--- config.mk ---
export PLATFORM = ihp-sg13g2
export DESIGN_NAME = psec_spi_regbank
export DESIGN_NICKNAME = d
export VERILOG_FILES = /design/src/rtl/psec_spi_regbank.sv
export SDC_FILE = /design/constraint.sdc
export NUM_CORES = 1
export LEC_CHECK = 0
export BUFFER_PORTS_ARGS = -buffer_cell sg13g2_buf_1
export CORE_ASPECT_RATIO = 0.8
export CORE_MARGIN = 22
export CORE_UTILIZATION = 35
export CTS_BUF_LIST = sg13g2_buf_2 sg13g2_buf_4 sg13g2_buf_8
export DETAILED_ROUTE_END_ITERATION = 16
export PLACE_DENSITY_LB_ADDON = 0.12
export REMOVE_ABC_BUFFERS = 1
export SYNTH_ARGS = -nofsm -noshare
export SYNTH_HDL_FRONTEND = slang
export SYNTH_SLANG_ARGS = --single-unit
export TNS_END_PERCENT = 30
--- constraint.sdc ---
create_clock -name spi_clk -period 2.55 [get_ports spi_clk]
set_clock_uncertainty 0.05 [all_clocks]
set_input_delay 0 -clock spi_clk [delete_from_list [all_inputs] [get_ports spi_clk]]
set_output_delay 0 -clock spi_clk [all_outputs]
set_load 0.03 [all_outputs]
--- src/rtl/psec_spi_regbank.sv ---
// SPI slave for the PSEC configuration bank: decodes {rw, addr} command frames into a register
// file with burst auto-increment, reg0 instruction pulses, clock-enable control and framing status.
module psec_spi_regbank #(
  parameter int                         ADDR_W   = 7,
  parameter int                         DATA_W   = 8,
  parameter int                         NUM_REGS = 16,
  parameter logic [NUM_REGS*DATA_W-1:0] RST_VAL  = '0,
  parameter bit                         AUTO_INC = 1'b1
) (
  input  logic                         spi_clk,
  input  logic                         rst,
  input  logic                         cs,
  input  logic                         pico,
  input  logic                         trigger_in,
  output logic                         poci_spi,
  output logic [ADDR_W-1:0]            addr,
  output logic [NUM_REGS*DATA_W-1:0]   reg_q,
  output logic [NUM_REGS-1:0]          wr_strobe,
  output logic                         inst_rst,
  output logic                         inst_readout,
  output logic                         inst_start,
  output logic                         clk_enable,
  output logic                         frame_err
);

  localparam int CMD_W = 1 + ADDR_W;
  localparam int MAX_W = (CMD_W > DATA_W) ? CMD_W : DATA_W;
  localparam int SR_W  = MAX_W - 1;
  localparam int CNT_W = $clog2(MAX_W);
  localparam int IDX_W = (NUM_REGS > 1) ? $clog2(NUM_REGS) : 1;

  typedef enum logic [1:0] {IDLE, CMD, WDATA, RDATA} state_t;

  state_t              state;
  logic [CNT_W-1:0]    bit_cnt;
  logic [SR_W-1:0]     in_sr;
  logic [DATA_W-1:0]   rd_sr;
  logic [DATA_W-1:0]   regs [NUM_REGS];

  logic [CMD_W-1:0]    cmd_word;
  logic [DATA_W-1:0]   wr_word;
  logic [ADDR_W-1:0]   addr_cmd;
  logic [ADDR_W-1:0]   addr_inc;
  logic [ADDR_W-1:0]   ld_addr;
  logic [DATA_W-1:0]   ld_word;
  logic                cmd_last;
  logic                data_last;
  logic                rd_load;

  function automatic logic in_range(input logic [ADDR_W-1:0] a);
    return int'(a) < NUM_REGS;
  endfunction

  function automatic logic [ADDR_W-1:0] next_addr(input logic [ADDR_W-1:0] a);
    if (!AUTO_INC) return a;
    if (int'(a) == NUM_REGS - 1) return '0;
    return a + 1'b1;
  endfunction

  // The word being completed is the shift history plus the bit on pico this edge.
  assign cmd_word  = {in_sr[CMD_W-2:0], pico};
  assign wr_word   = {in_sr[DATA_W-2:0], pico};
  assign addr_cmd  = cmd_word[ADDR_W-1:0];
  assign addr_inc  = next_addr(addr);
  assign cmd_last  = (bit_cnt == CNT_W'(CMD_W - 1));
  assign data_last = (bit_cnt == CNT_W'(DATA_W - 1));
  assign ld_addr   = (state == CMD) ? addr_cmd : addr_inc;
  assign rd_load   = ((state == CMD) && cmd_last && !cmd_word[CMD_W-1]) ||
                     ((state == RDATA) && data_last);
  assign poci_spi  = (state == RDATA) & rd_sr[DATA_W-1];

  // reg0 reads back as status, MSB aligned; unimplemented addresses read as zero.
  always_comb begin
    ld_word = '0;
    if (ld_addr == '0) begin
      ld_word[DATA_W-1] = clk_enable;
      ld_word[DATA_W-2] = frame_err;
    end else if (in_range(ld_addr)) begin
      ld_word = regs[ld_addr[IDX_W-1:0]];
    end
  end

  for (genvar g = 0; g < NUM_REGS; g++) begin : g_flat
    assign reg_q[g*DATA_W +: DATA_W] = regs[g];
  end

  always_ff @(posedge spi_clk) begin
    in_sr <= {in_sr[SR_W-2:0], pico};
    if (rd_load) begin
      rd_sr <= ld_word;
    end else if (state == RDATA) begin
      rd_sr <= {rd_sr[DATA_W-2:0], 1'b0};
    end

    if (rst) begin
      state        <= IDLE;
      bit_cnt      <= '0;
      addr         <= '0;
      wr_strobe    <= '0;
      inst_rst     <= 1'b0;
      inst_readout <= 1'b0;
      inst_start   <= 1'b0;
      clk_enable   <= 1'b0;
      frame_err    <= 1'b0;
      for (int i = 0; i < NUM_REGS; i++) regs[i] <= RST_VAL[i*DATA_W +: DATA_W];
    end else begin
      wr_strobe    <= '0;
      inst_rst     <= 1'b0;
      inst_readout <= 1'b0;
      inst_start   <= 1'b0;

      // A stop request beats a start issued in the same cycle.
      if (trigger_in || inst_rst) clk_enable <= 1'b0;
      else if (inst_start)        clk_enable <= 1'b1;

      if (cs) begin
        if (state != IDLE && bit_cnt != '0) frame_err <= 1'b1;
        state   <= IDLE;
        bit_cnt <= '0;
      end else begin
        case (state)
          IDLE: begin
            state   <= CMD;
            bit_cnt <= '0;
          end
          CMD: begin
            if (cmd_last) begin
              bit_cnt <= '0;
              addr    <= addr_cmd;
              state   <= cmd_word[CMD_W-1] ? WDATA : RDATA;
              if (!cmd_word[CMD_W-1] && addr_cmd == '0) frame_err <= 1'b0;
            end else begin
              bit_cnt <= bit_cnt + 1'b1;
            end
          end
          WDATA: begin
            if (data_last) begin
              bit_cnt <= '0;
              addr    <= addr_inc;
              if (in_range(addr)) begin
                wr_strobe <= {{(NUM_REGS-1){1'b0}}, 1'b1} << addr;
                if (addr == '0) begin
                  inst_rst     <= (wr_word == DATA_W'(1));
                  inst_readout <= (wr_word == DATA_W'(2));
                  inst_start   <= (wr_word == DATA_W'(3));
                end else begin
                  regs[addr[IDX_W-1:0]] <= wr_word;
                end
              end
            end else begin
              bit_cnt <= bit_cnt + 1'b1;
            end
          end
          RDATA: begin
            if (data_last) begin
              bit_cnt <= '0;
              addr    <= addr_inc;
              if (addr_inc == '0) frame_err <= 1'b0;
            end else begin
              bit_cnt <= bit_cnt + 1'b1;
            end
          end
          default: state <= IDLE;
        endcase
      end
    end
  end

endmodule

## After elaboration in Yosys (flattened, before gate mapping)

Memory sizes are Yosys's and may differ from the RTL's.
Cells that the tools add are included.

- Add/sub/neg operators: 2
- Magnitude comparators: 2
- Equal/unequal tests: 15
- Shift-type cells: 1
- Multiplexer cells: 36
- Bitwise logic cells: 6
- Reduce and logical (&&, ||, !) cells: 29

Operators with widths:

| kind | number |
|---|---|
| $mux 7 | 5 |
| $mux 8 | 4 |
| $logic_not 7->1 | 4 |
| $mux 1 | 18 |
| $eq 8x2->1 const B | 2 |
| $shl 1x7->16 const A | 1 |
| $lt 7x5->1 const B | 2 |
| $pmux 7 s2 | 1 |
| $eq 8x1->1 const B | 1 |
| $reduce_bool 2->1 | 4 |
| $reduce_or 8->1 | 1 |
| $add 7x1->7 const B | 1 |
| $eq 7x5->1 const B | 1 |
| $mux 6 | 1 |
| $ne 3x2->1 const B | 2 |
| $ne 3x3->1 const B | 2 |
| $pmux 3 s2 | 1 |
| $reduce_and 6->1 | 1 |
| $reduce_bool 3->1 | 2 |
| $reduce_or 2->1 | 3 |
| $reduce_or 6->1 | 1 |
| $logic_and 1x1->1 | 5 |
| $not 1->1 | 5 |
| $reduce_or 5->1 | 1 |
| 18 further kinds | 22 |

- Register bits: 48
- Bits in writable memories: 128
- Input bits: 5
- Output and inout port bits: 157
- Logic and storage cells: 103
- Memories kept: 1

Memories:

| memory | words | bits a word | read ports | clocked after memory_dff | wr ports | line | text |
|---|---|---|---|---|---|---|---|
| regs | 16 | 8 | 17 | 0 | 16 | 38 | `logic [DATA_W-1:0] regs [NUM_REGS];` |

## Logic depth before layout (Yosys ltp)

Gate-level depths: netlist of the first run.

- Word-level depth: 10
- Gate-level depth with buffers: 11
- Mapped depth without buffers: 7

## Worst setup path after synthesis of the first run

OpenSTA, ideal clock, no wires.

- Path kind: reg2reg
- From: reg addr[3]
- To: reg rd_sr[1]
- Setup time: 0.121 ns
- Arrival time: 1.393 ns
- Data required time: 2.379 ns
- Setup slack: 0.986 ns
- Cell stages (with the launch flop): 10
- Buffers on the path: 2
- Clock period less this slack: 1.564 ns
- Cells stage by stage: dfrbpq_1 -> buf_16 -> nand4_1 -> buf_4 -> nand3_1 -> nand4_1 -> nor4_2 -> nand2_2 -> or4_1 -> nand3_1

- Longest elaborated chain between the ends: 8
- Elaborated cells on any way between the ends: 11
- Those cells by class: 1 x add/sub; 1 x order compare; 1 x eq/ne; 6 x mux; 1 x reduce/logical; 1 x memory

Ends and longest elaborated chain:

| item | line | text |
|---|---|---|
| from (decl) | 16 | `output logic [ADDR_W-1:0] addr,` |
| from (signal assigned) | 129 | `addr <= addr_cmd;` |
| from (signal assigned) | 139 | `addr <= addr_inc;` |
| from (signal assigned) | 157 | `addr <= addr_inc;` |
| parallel branches: the longest is 2 deep, another holds $add 7x1->7 | -- |  |
| $mux 7 (*) | 57 | `return a + 1'b1;` |
| $mux 7 (*) | 67 | `assign ld_addr = (state == CMD) ? addr_cmd : addr_inc;` |
| $lt 7x5->1 or $mem_v2 16x8 (tied branches) | -- |  |
| $mux 8 | 78 | `end else if (in_range(ld_addr)) begin` |
| $mux 6 (*) | 75 | `if (ld_addr == '0) begin` |
| $mux 8 (*) | 89 | `if (rd_load) begin` |
| to (signal assigned) | 90 | `rd_sr <= ld_word;` |
| to (signal assigned) | 92 | `rd_sr <= {rd_sr[DATA_W-2:0], 1'b0};` |
| to (decl) | 37 | `logic [DATA_W-1:0] rd_sr;` |

Mark *: on every way between the ends.
A chain may end at the register's enable or synchronous reset.

==> results of run 1 <==
[per-stage QoR]
stage,utilization [%],hold slack (ns),setup WS [ns]
2_1_floorplan,-,-0.01777,-0.1984
3_3_place_gp,40.78,0.07631,0.3793
3_5_place_dp,40.78,0.07768,0.4133
4_1_cts,43.63,0.06176,0.3801
5_1_grt,43.63,0.08516,0.1734
6_report,43.63,0.04540,0.3813
[final cells by class]
type	count	area, sq um
Sequential cell	168	8230
Timing Repair Buffer	238	1782
Multi-Input combinational cell	512	6428
Tie cell	176	1277
Clock inverter	8	43.55
Clock buffer	49	1156
Inverter	31	168.7
Fill cell	2702	24660
[flip-flops by register name, summed over array words and instances (netlist names), 2 cells and up]
register   count
wr_strobe     16
in_sr          7
regs         120
rd_sr          8
bit_cnt        3
addr           7
state          2
[cell usage in the layout (no fill, tap or decap), drive strengths merged, types with 10 or more instances in the layout]
cell	Yosys	layout
mux4	14	14
a21oi	22	22
o21ai	36	36
a22oi	14	14
tiehi	1	168
nor3	13	13
buf	84	284
nand3b	16	16
nand2b	10	10
nand2	47	47
nor2b	104	104
dfrbpq	168	168
mux2	135	135
a221oi	10	10
nand3	12	12
nor2	36	36
inv	31	39
[routing by layer]
metal	track usage, %	part of all wire, %
Metal2	17.67	49
Metal3	14.66	50
Metal4	0	0.97
Metal5	0	0
[worst min path at each step]
stage,to,cells past startpoint,start
after floorplan,in_sr[0],0,pico
after global placement,clk_enable,2,trigger_in
after detailed placement,clk_enable,2,trigger_in
after CTS,clk_enable,3,rst
after global routing,clk_enable,3,rst
final,clk_enable,3,rst
[kinds of logic (layout without fill, tap and decap cells)]
family | count (synthesis) | count (layout) | share of synthesized area [%]
XOR/XNOR | 6 | 6 | 0.5560
AO/OA/AOI/OAI | 86 | 86 | 5.580
flip-flops | 168 | 168 | 52.54
AND/OR/NAND/NOR | 271 | 271 | 15.86
other | 2 | 176 | 0.09267
buffers and inverters | 115 | 326 | 6.325
multiplexers | 149 | 149 | 19.04
[where the power goes]
part / internal, mW / total [mW] / switching (mW)
Sequential: 3.57 / 3.58 / 0.0110
Clock: 1.42 / 2.25 / 0.829
Combinational: 0.0574 / 0.183 / 0.125
Total: 5.04 / 6.01 / 0.966
[critical path: cells and delay by family (launching register included)]
| family | cells | cell delay [ns] |
|---|---|---|
| simple gates | 5 | 1.42 |
| mux | 1 | 0.15 |
| buf+inv | 1 | 0.20 |
| flops | 1 | 0.22 |
[repair_timing]
item                                    in CTS  in global routing
hold endpoints to repair                     8                  0
hold buffers                                 3                  0
endpoints found under the setup margin       0                  0
==> flow_summary.json, run 1 <==
{
  "start_util_pct": 35.81,
  "antenna_left": 0,
  "cts_buffer_depth": 3,
  "synth_cell_types": 38,
  "drt-pass1-iter-count": 4,
  "fin_cells": 1182,
  "slew_viol_final": 0,
  "design_area_sq_um": 19090,
  "max_stage_delay_ns": 0.42,
  "fin_setup_tns_ns": 0,
  "antenna_cells": 0,
  "cts_post_setup_buffers_inserted": 0,
  "min_path_type": "in2reg",
  "finalHoldViolations": 0,
  "dieArea_sq_um": 65420,
  "cp_cell_sequence": "nand2_1 -> nor3_2 -> nand4_1 -> nor3_2 -> nand2_1 -> buf_1 -> mux2_1",
  "finalSetupViolCount": 0,
  "r2r_setup_slack_ns": 0.38,
  "cts_resized": 0,
  "syn2layout_area_growth_pct": 21.85,
  "num_vias": 6536,
  "crit_start": "bit_cnt[0]",
  "drt_first_iter_violations": 285,
  "period_needed_ns": 2.169,
  "cts_tree": "done",
  "timing.final.crit_share_pct": 85.05,
  "synth_common_cells": "dfrbpq_1 (168), mux2_1 (135), nor2b_1 (104)",
  "cp.arrival_ns": 2.30,
  "ys_warn_count": 1,
  "place_inst": 1122,
  "syn-cell-area_sq_um": 15660,
  "synth_area_leaders": "dfrbpq_1 (53%), mux2_1 (16%), nor2b_1 (6.0%)",
  "dieWidth_um": 280.5,
  "yosysTopAreaCell": "dfrbpq_1",
  "wl_metal4_um": 384,
  "path_class": "reg2reg",
  "violations": "fanout limit",
  "clk_pin_slew_ns": 0.03,
  "track_usage_pct": 8.024,
  "routed_via_density": 5.530,
  "synth_most_common_cell": "dfrbpq_1",
  "drc": 0,
  "fmax_mhz": 461.1,
  "syn_area_per_cell_sq_um": 19.65,
  "synth_top_area_share_pct": 52.54,
  "clk_latency_ns": 0.32,
  "clock_sinks": 168,
  "wl_per_cell_um": 33.52,
  "taps": 0,
  "gp_congestion": 0.5114,
  "worst_pin_slew_ns": 0.4222,
  "antenna_found_initial": 1,
  "die_h_um": 233.2,
  "io_buffers": 153,
  "drive_gt1_share_pct": 5.668,
  "ys.flop_type": "dfrbpq_1",
  "p_per_area_nw_per_um2": 314.9,
  "layout.nets": 1181,
  "worstSetupEndpointType": "register",
  "syn_inst": 797,
  "setup.worst_path.end": "regs[4][1]",
  "rsz0062_at_grt": "false",
  "core_area_sq_um": 43740,
  "leakage_nw": 1616,
  "wl_metal3_um": 19780,
  "drv_fanout": 1,
  "r2r-start": "bit_cnt[0]",
  "detail_route.wirelength.metal2_um": 19460,
  "cp_max_fo": 7,
  "cts-root-buf": "buf_8",
  "relSlewSlack_pct": 83.16,
  "dpl_cell_area_sq_um": 17840,
  "grt_pass1_wl_um": 57670,
  "power_mw": 6.010,
  "worstRegToRegCells": 7,
  "peakVddDrop_mv": 2.262,
  "required_ns": 2.69,
  "dp_hpwl_um": 31210,
  "ys_seq_area_share_pct": 52.54,
  "cp_slowest_cell": "nand2_1",
  "grt_max_degree": 17,
  "rows": 49,
  "grt_pass1_vias": 7068,
  "wl_um": 39620,
  "status": "complete, but fails checks",
  "io_pins": 162,
  "start_kind": "register",
  "cts_made_buffers": 49,
  "timing.rr.end": "regs[4][1]",
  "cts_max_level": 5,
  "ys_ff_latch": 168,
  "overflow": 0,
  "cap_violations": 0
}
(Power assumes the default switching activity.)
==> run 2: changes to the inputs <==
--- a/config.mk
+++ b/config.mk
@@ -5,6 +5,7 @@
 export SDC_FILE = /design/constraint.sdc
 export NUM_CORES = 1
 export LEC_CHECK = 0
+export ABC_AREA = 1
 export BUFFER_PORTS_ARGS = -buffer_cell sg13g2_buf_1
 export CORE_ASPECT_RATIO = 0.8
 export CORE_MARGIN = 22
==> flow_summary.json, run 2 <==
{
  "synth_comb_area_leader": "simple AND/OR/NAND/NOR gates",
  "routed_via_density": 5.296,
  "antenna_left": 0,
  "taps": 0,
  "cp.arrival_ns": 2.30,
  "power_mw": 6.008,
  "cell_internal_pwr_mw": 5.017,
  "peakVddDrop_mv": 11.90,
  "drive_gt1_share_pct": 7.532,
  "largest-register": "regs",
  "start_util_pct": 35.63,
  "overflow": 0,
  "cp_max_fo": 8,
  "die_h_um": 228.3,
  "timing.rr.end": "rd_sr[4]",
  "dieWidth_um": 274.4,
  "fmax_mhz": 461.3,
  "relSlewSlack_pct": 81.92,
  "layout.nets": 1340,
  "gp_congestion": 0.5422,
  "hold-path-cell-count": 3,
  "clk_latency_ns": 0.31,
  "cts_post_setup_buffers_inserted": 0,
  "min_to": "clk_enable",
  "largest_register_ffs": 120,
  "place_inst": 1281,
  "yosysTopAreaCell": "dfrbpq_1",
  "synth_compound_area_share_pct": 12.97,
  "io_pins": 162,
  "antenna_cells": 0,
  "required_ns": 2.68,
  "cts_tree": "done",
  "status": "complete, but fails checks",
  "ff_latch_area_sq_um": 8230,
  "leakage_nw": 1528,
  "rows": 48,
  "ys_ff_latch": 168,
  "cts_resized": 0,
  "r2r-start": "state[1]",
  "rsz0062_at_grt": "false",
  "largestRegisters": "regs (120), wr_strobe (16), rd_sr (8)",
  "cp_slowest_cell": "dfrbpq_1",
  "drt-pass1-iter-count": 4,
  "violations": "fanout limit",
  "dieArea_sq_um": 62660,
  "hold_slack_ns": 0.1288,
  "final_common_cell": "nand2_1",
  "r2r_setup_slack_ns": 0.38,
  "syn_inst": 955,
  "syn_area_per_cell_sq_um": 15.57,
  "cap_violations": 0,
  "syn-cell-area_sq_um": 14870,
  "wl_um": 39650,
  "finalHoldViolations": 0,
  "clkPwrFrac_pct": 37.2,
  "core_area_sq_um": 41720,
  "p_switching_mw": 0.9886,
  "drt_first_iter_violations": 296,
  "synth_most_common_cell": "nand2_1",
  "track_usage_pct": 8.371,
  "timing.final.crit_share_pct": 85.01,
  "p_per_area_nw_per_um2": 329.5,
  "grt_pass1_vias": 7424,
  "ys_warn_count": 1,
  "io_buffers": 153,
  "period_needed_ns": 2.168,
  "drv_fanout": 1,
  "seq_power_share_pct": 59.4,
  "mostFrequentLayoutCells": "nand2_1 (231), buf_1 (194), dfrbpq_1 (168), tiehi (168), o21ai_1 (157)",
  "fin_setup_tns_ns": 0,
  "slew_viol_final": 0,
  "dp_hpwl_um": 31560,
  "num-fill-cells": 2654,
  "antenna_found_initial": 0,
  "clk_pin_slew_ns": 0.03,
  "place_ws_ns": 0.3934,
  "wl_per_cell_um": 29.56,
  "synth_area_leaders": "dfrbpq_1 (55%), nand2_1 (11%), o21ai_1 (9.6%)",
  "switching_share_pct": 16.46,
  "num_vias": 7102,
  "worstRegToRegCells": 15,
  "ctsHoldBuffers": 3,
  "min_path_type": "in2reg",
  "dpl_cell_area_sq_um": 16980,
  "final_core_util_pct": 43.70,
  "worst_pin_slew_ns": 0.4533,
  "grt_max_degree": 17,
  "multi_input_area_sq_um": 5567,
  "yosys.area_share.simple_pct": 24.28,
  "ys.flop_type": "dfrbpq_1",
  "synth_common_cells": "nand2_1 (231), dfrbpq_1 (168), o21ai_1 (157)",
  "finalSetupViolCount": 0,
  "max_stage_delay_ns": 0.34,
  "ys_seq_area_share_pct": 55.36,
  "min_from": "trigger_in",
  "syn2layout_area_growth_pct": 22.64,
  "grt_pass1_wl_um": 57850,
  "path_class": "reg2reg",
  "fin_cells": 1341,
  "drc": 0,
  "cts_buffer_depth": 3,
  "start_kind": "register",
  "clock_sinks": 168,
  "cts-root-buf": "buf_8",
  "worstSetupEndpointType": "register",
  "cp_cell_sequence": "inv_16 -> nand2_2 -> nand3_1 -> nand2_2 -> buf_1 -> buf_1 -> buf_1 -> o21ai_1 -> a21oi_1 -> nor2_1 -> nand2_1 -> nand2_1 -> nand2_1 -> nand2_1 -> a21oi_1",
  "synth_xor_area_share_pct": 0.1953,
  "setup_ws_ns": 0.3822,
  "design_area_sq_um": 18230,
  "combPwrFrac_pct": 3.4,
  "cts_made_buffers": 49,
  "synth_top_area_share_pct": 55.36,
  "synth_cell_types": 31,
  "synthMuxAreaShare_pct": 0,
  "cts_max_level": 5,
  "crit_top_cell": "nand2_1"
}
## run 2: changes by cell type after synthesis, moves of 25 or more
cell,before,now
inv_1,31,71
nand3_1,12,48
o21ai_1,36,157
mux2_1,135,0
nand2_1,45,231
a21oi_1,22,47
buf_1,49,19
nor2_1,35,72
nor2b_1,104,11
## run 2: cells by family after synthesis
logic type	Yosys count
AOI/OAI and AO/OA	210
xor gates and xnor gates	2
buffers and inverters	124
DFF	168
other	2
and+or+nand+nor	449
## run 2: power by group through the flow
stage          Combinational [mW]  Sequential (mW)  Clock, mW
2_1_floorplan               0.123             3.60          0
3_3_place_gp                0.197             3.60          0
3_5_place_dp                0.197             3.60          0
4_1_cts                     0.201             3.57       2.26
5_1_grt                     0.230             3.56       2.39
6_report                    0.204             3.57       2.24
## run 2: layer usage
layer / global-route usage [%] / wire length [um] / vias to the layer above
Metal5: 0 / 0 / -
Metal1: - / - / 3824
Metal3: 14.58 / 19260 / 85
Metal2: 19.43 / 19710 / 3193
Metal4: 0 / 674 / 0
## run 2: worst max-delay path by stage
stage,from,endpoint,slack (ns),cells after the start
after floorplan,addr[2],rd_sr[2],0.58,12
after global placement,state[1],rd_sr[6],0.47,15
after detailed placement,state[1],rd_sr[6],0.39,15
after CTS,state[1],rd_sr[6],0.37,15
after global routing,state[1],rd_sr[6],0.16,15
final,state[1],rd_sr[4],0.38,15
## run 2: worst max-delay path: cells and delay by family, from the launching register on
| kind | cells | cell delay, ns |
|---|---|---|
| buffers and inverters | 4 | 0.64 |
| AOI/OAI and AO/OA | 3 | 0.26 |
| and+or+nand+nor | 8 | 0.75 |
| DFF | 1 | 0.34 |
## run 2: final cells by class
cell class                 instances  share of cell area, %
clock inverter                     8                 0.2389
timing repair buffer             199                  8.091
multi-input combinational        661                  30.53
sequential                       168                  45.14
clock buffer                      49                  6.340
inverter                          80                  2.647
tie                              176                  7.006
==> run 3: changes to the inputs <==
--- a/config.mk
+++ b/config.mk
@@ -8,7 +8,7 @@
 export ABC_AREA = 1
 export BUFFER_PORTS_ARGS = -buffer_cell sg13g2_buf_1
 export CORE_ASPECT_RATIO = 0.8
-export CORE_MARGIN = 22
+export CORE_MARGIN = 20
 export CORE_UTILIZATION = 35
 export CTS_BUF_LIST = sg13g2_buf_2 sg13g2_buf_4 sg13g2_buf_8
 export DETAILED_ROUTE_END_ITERATION = 16
==> flow_summary.json, run 3 (synthesized netlist as in run 2, its figures left out) <==
{
  "fmax_mhz": 496.0,
  "finalSetupViolCount": 0,
  "grt_pass1_vias": 7358,
  "mostFrequentLayoutCells": "nand2_1 (231), buf_1 (198), dfrbpq_1 (168), tiehi (168), o21ai_1 (157)",
  "rsz0062_at_grt": "false",
  "start_kind": "register",
  "cts_tree": "done",
  "timing.final.crit_share_pct": 79.07,
  "antenna_found_initial": 0,
  "violations": "fanout limit",
  "wl_um": 39780,
  "worstSetupEndpointType": "register",
  "antenna_cells": 0,
  "place_ws_ns": 0.5258,
  "worst-path-buf-inv": 3,
  "drt_first_iter_violations": 277,
  "largest_register_ffs": 120,
  "gp_congestion": 0.5349,
  "leakage_nw": 1528,
  "drt-pass1-iter-count": 6,
  "max_stage_delay_ns": 0.34,
  "num_vias": 7167,
  "clock_sinks": 168,
  "largest-register": "regs",
  "cts-root-buf": "buf_8",
  "period_needed_ns": 2.016,
  "min_to": "clk_enable",
  "dp_hpwl_um": 31410,
  "crit_family": "simple AND/OR/NAND/NOR gates",
  "antenna_left": 0,
  "track_usage_pct": 8.592,
  "cts_made_buffers": 49,
  "num-fill-cells": 2650,
  "cp_slowest_cell": "dfrbpq_1",
  "cp.arrival_ns": 2.16,
  "finalHoldViolations": 0,
  "timing.rr.end": "rd_sr[7]",
  "dpl_cell_area_sq_um": 17000,
  "relSlewSlack_pct": 82.95,
  "hold_slack_ns": 0.1342,
  "overflow": 0,
  "io_buffers": 153,
  "start_util_pct": 35.63,
  "wl_per_cell_um": 29.60,
  "clk_latency_ns": 0.31,
  "worstRegToRegCells": 15,
  "core_area_sq_um": 41720,
  "required_ns": 2.69,
  "r2r_setup_slack_ns": 0.53,
  "crit_top_cell": "nand2_1",
  "clk_pin_slew_ns": 0.03,
  "drv_fanout": 1,
  "rows": 48,
  "io_pins": 162,
  "min_from": "trigger_in",
  "slew_viol_final": 0,
  "die_h_um": 224.3,
  "power_mw": 6.028,
  "syn2layout_area_growth_pct": 22.78,
  "cap_violations": 0,
  "dieArea_sq_um": 60660,
  "r2r-start": "state[1]",
  "layout.nets": 1343,
  "status": "complete, but fails checks",
  "taps": 0,
  "design_area_sq_um": 18250,
  "final_common_cell": "nand2_1",
  "largestRegisters": "regs (120), wr_strobe (16), rd_sr (8)",
  "cts_buffer_depth": 3,
  "dieWidth_um": 270.4,
  "hold-path-cell-count": 3,
  "peakVddDrop_mv": 24.01,
  "cp_max_fo": 8,
  "routed_via_density": 5.333,
  "p_per_area_nw_per_um2": 330.3,
  "min_path_type": "in2reg",
  "grt_pass1_wl_um": 57640,
  "setup_ws_ns": 0.5337,
  "fin_setup_tns_ns": 0,
  "drc": 0,
  "cts_max_level": 5,
  "cts_resized": 0,
  "path_class": "reg2reg",
  "cp_cell_sequence": "inv_16 -> nand2_2 -> buf_1 -> o21ai_1 -> a21oi_2 -> inv_2 -> nor3_1 -> nor2_1 -> nand2_1 -> nand2_1 -> nand2_1 -> nand2_1 -> nand2_1 -> nand2_1 -> nand2_1",
  "grt_max_degree": 17,
  "drive_gt1_share_pct": 7.440,
  "worst_pin_slew_ns": 0.4275
}
[run 3: changes by cell type in the layout (fill, tap and decap cells not counted)]
cell and change:
buf_1 +4, buf_2 -1
[run 3: worst min-delay path, cell delays in order]
cell and delay, ns:
dlygate4sd3_1 0.35, buf_1 0.07, nor4_1 0.04
[run 3: where the power goes]
part	internal, mW	total [mW]	switching [mW]
clock network	1.42	2.25	0.837
registers	3.56	3.57	0.00552
logic	0.0407	0.206	0.166
total	5.02	6.03	1.01
[run 3: final cells by class]
class | instances | area [sq um] | share of cell area (%)
flip-flops and latches | 168 | 8230 | 45.09
multi-input cells | 661 | 5567 | 30.50
tie cells | 176 | 1277 | 6.999
repair buffers | 202 | 1495 | 8.192
inverters | 80 | 482.6 | 2.644
clock buffers | 49 | 1156 | 6.333
clock inverters | 8 | 43.55 | 0.2386
[run 3: per-stage QoR]
stage / utilization, % / std cells
CTS: 43.75 / 1344
floorplan: - / 1085
global placement: 40.76 / 1284
global route: 43.75 / 1344
detailed placement: 40.76 / 1284
finish: 43.75 / 1344
[run 3: repair_timing]
| action | 4_1_cts | 5_1_grt |
|---|---|---|
| hold endpoints to repair | 11 | 0 |
| setup buffers | 0 | 0 |
| hold buffers | 3 | 0 |
[run 3: metal layers]
metal	part of all wire [%]	track usage [%]	wire length (um)	up-vias
Metal5	0	0	0	-
Metal4	2.3	0	904	0
Metal3	49	15.22	19490	106
Metal2	49	19.52	19390	3232
Metal1	-	-	-	3829
[run 3: worst max-delay path by stage]
stage	end	startpoint	slack, ns	depth (start not counted)
floorplan	rd_sr[2]	addr[2]	0.58	12
global placement	rd_sr[1]	addr[1]	0.49	14
detailed placement	rd_sr[1]	addr[1]	0.53	14
CTS	rd_sr[1]	addr[1]	0.51	14
global route	rd_sr[7]	addr[0]	0.32	14
finish	rd_sr[7]	state[1]	0.53	15
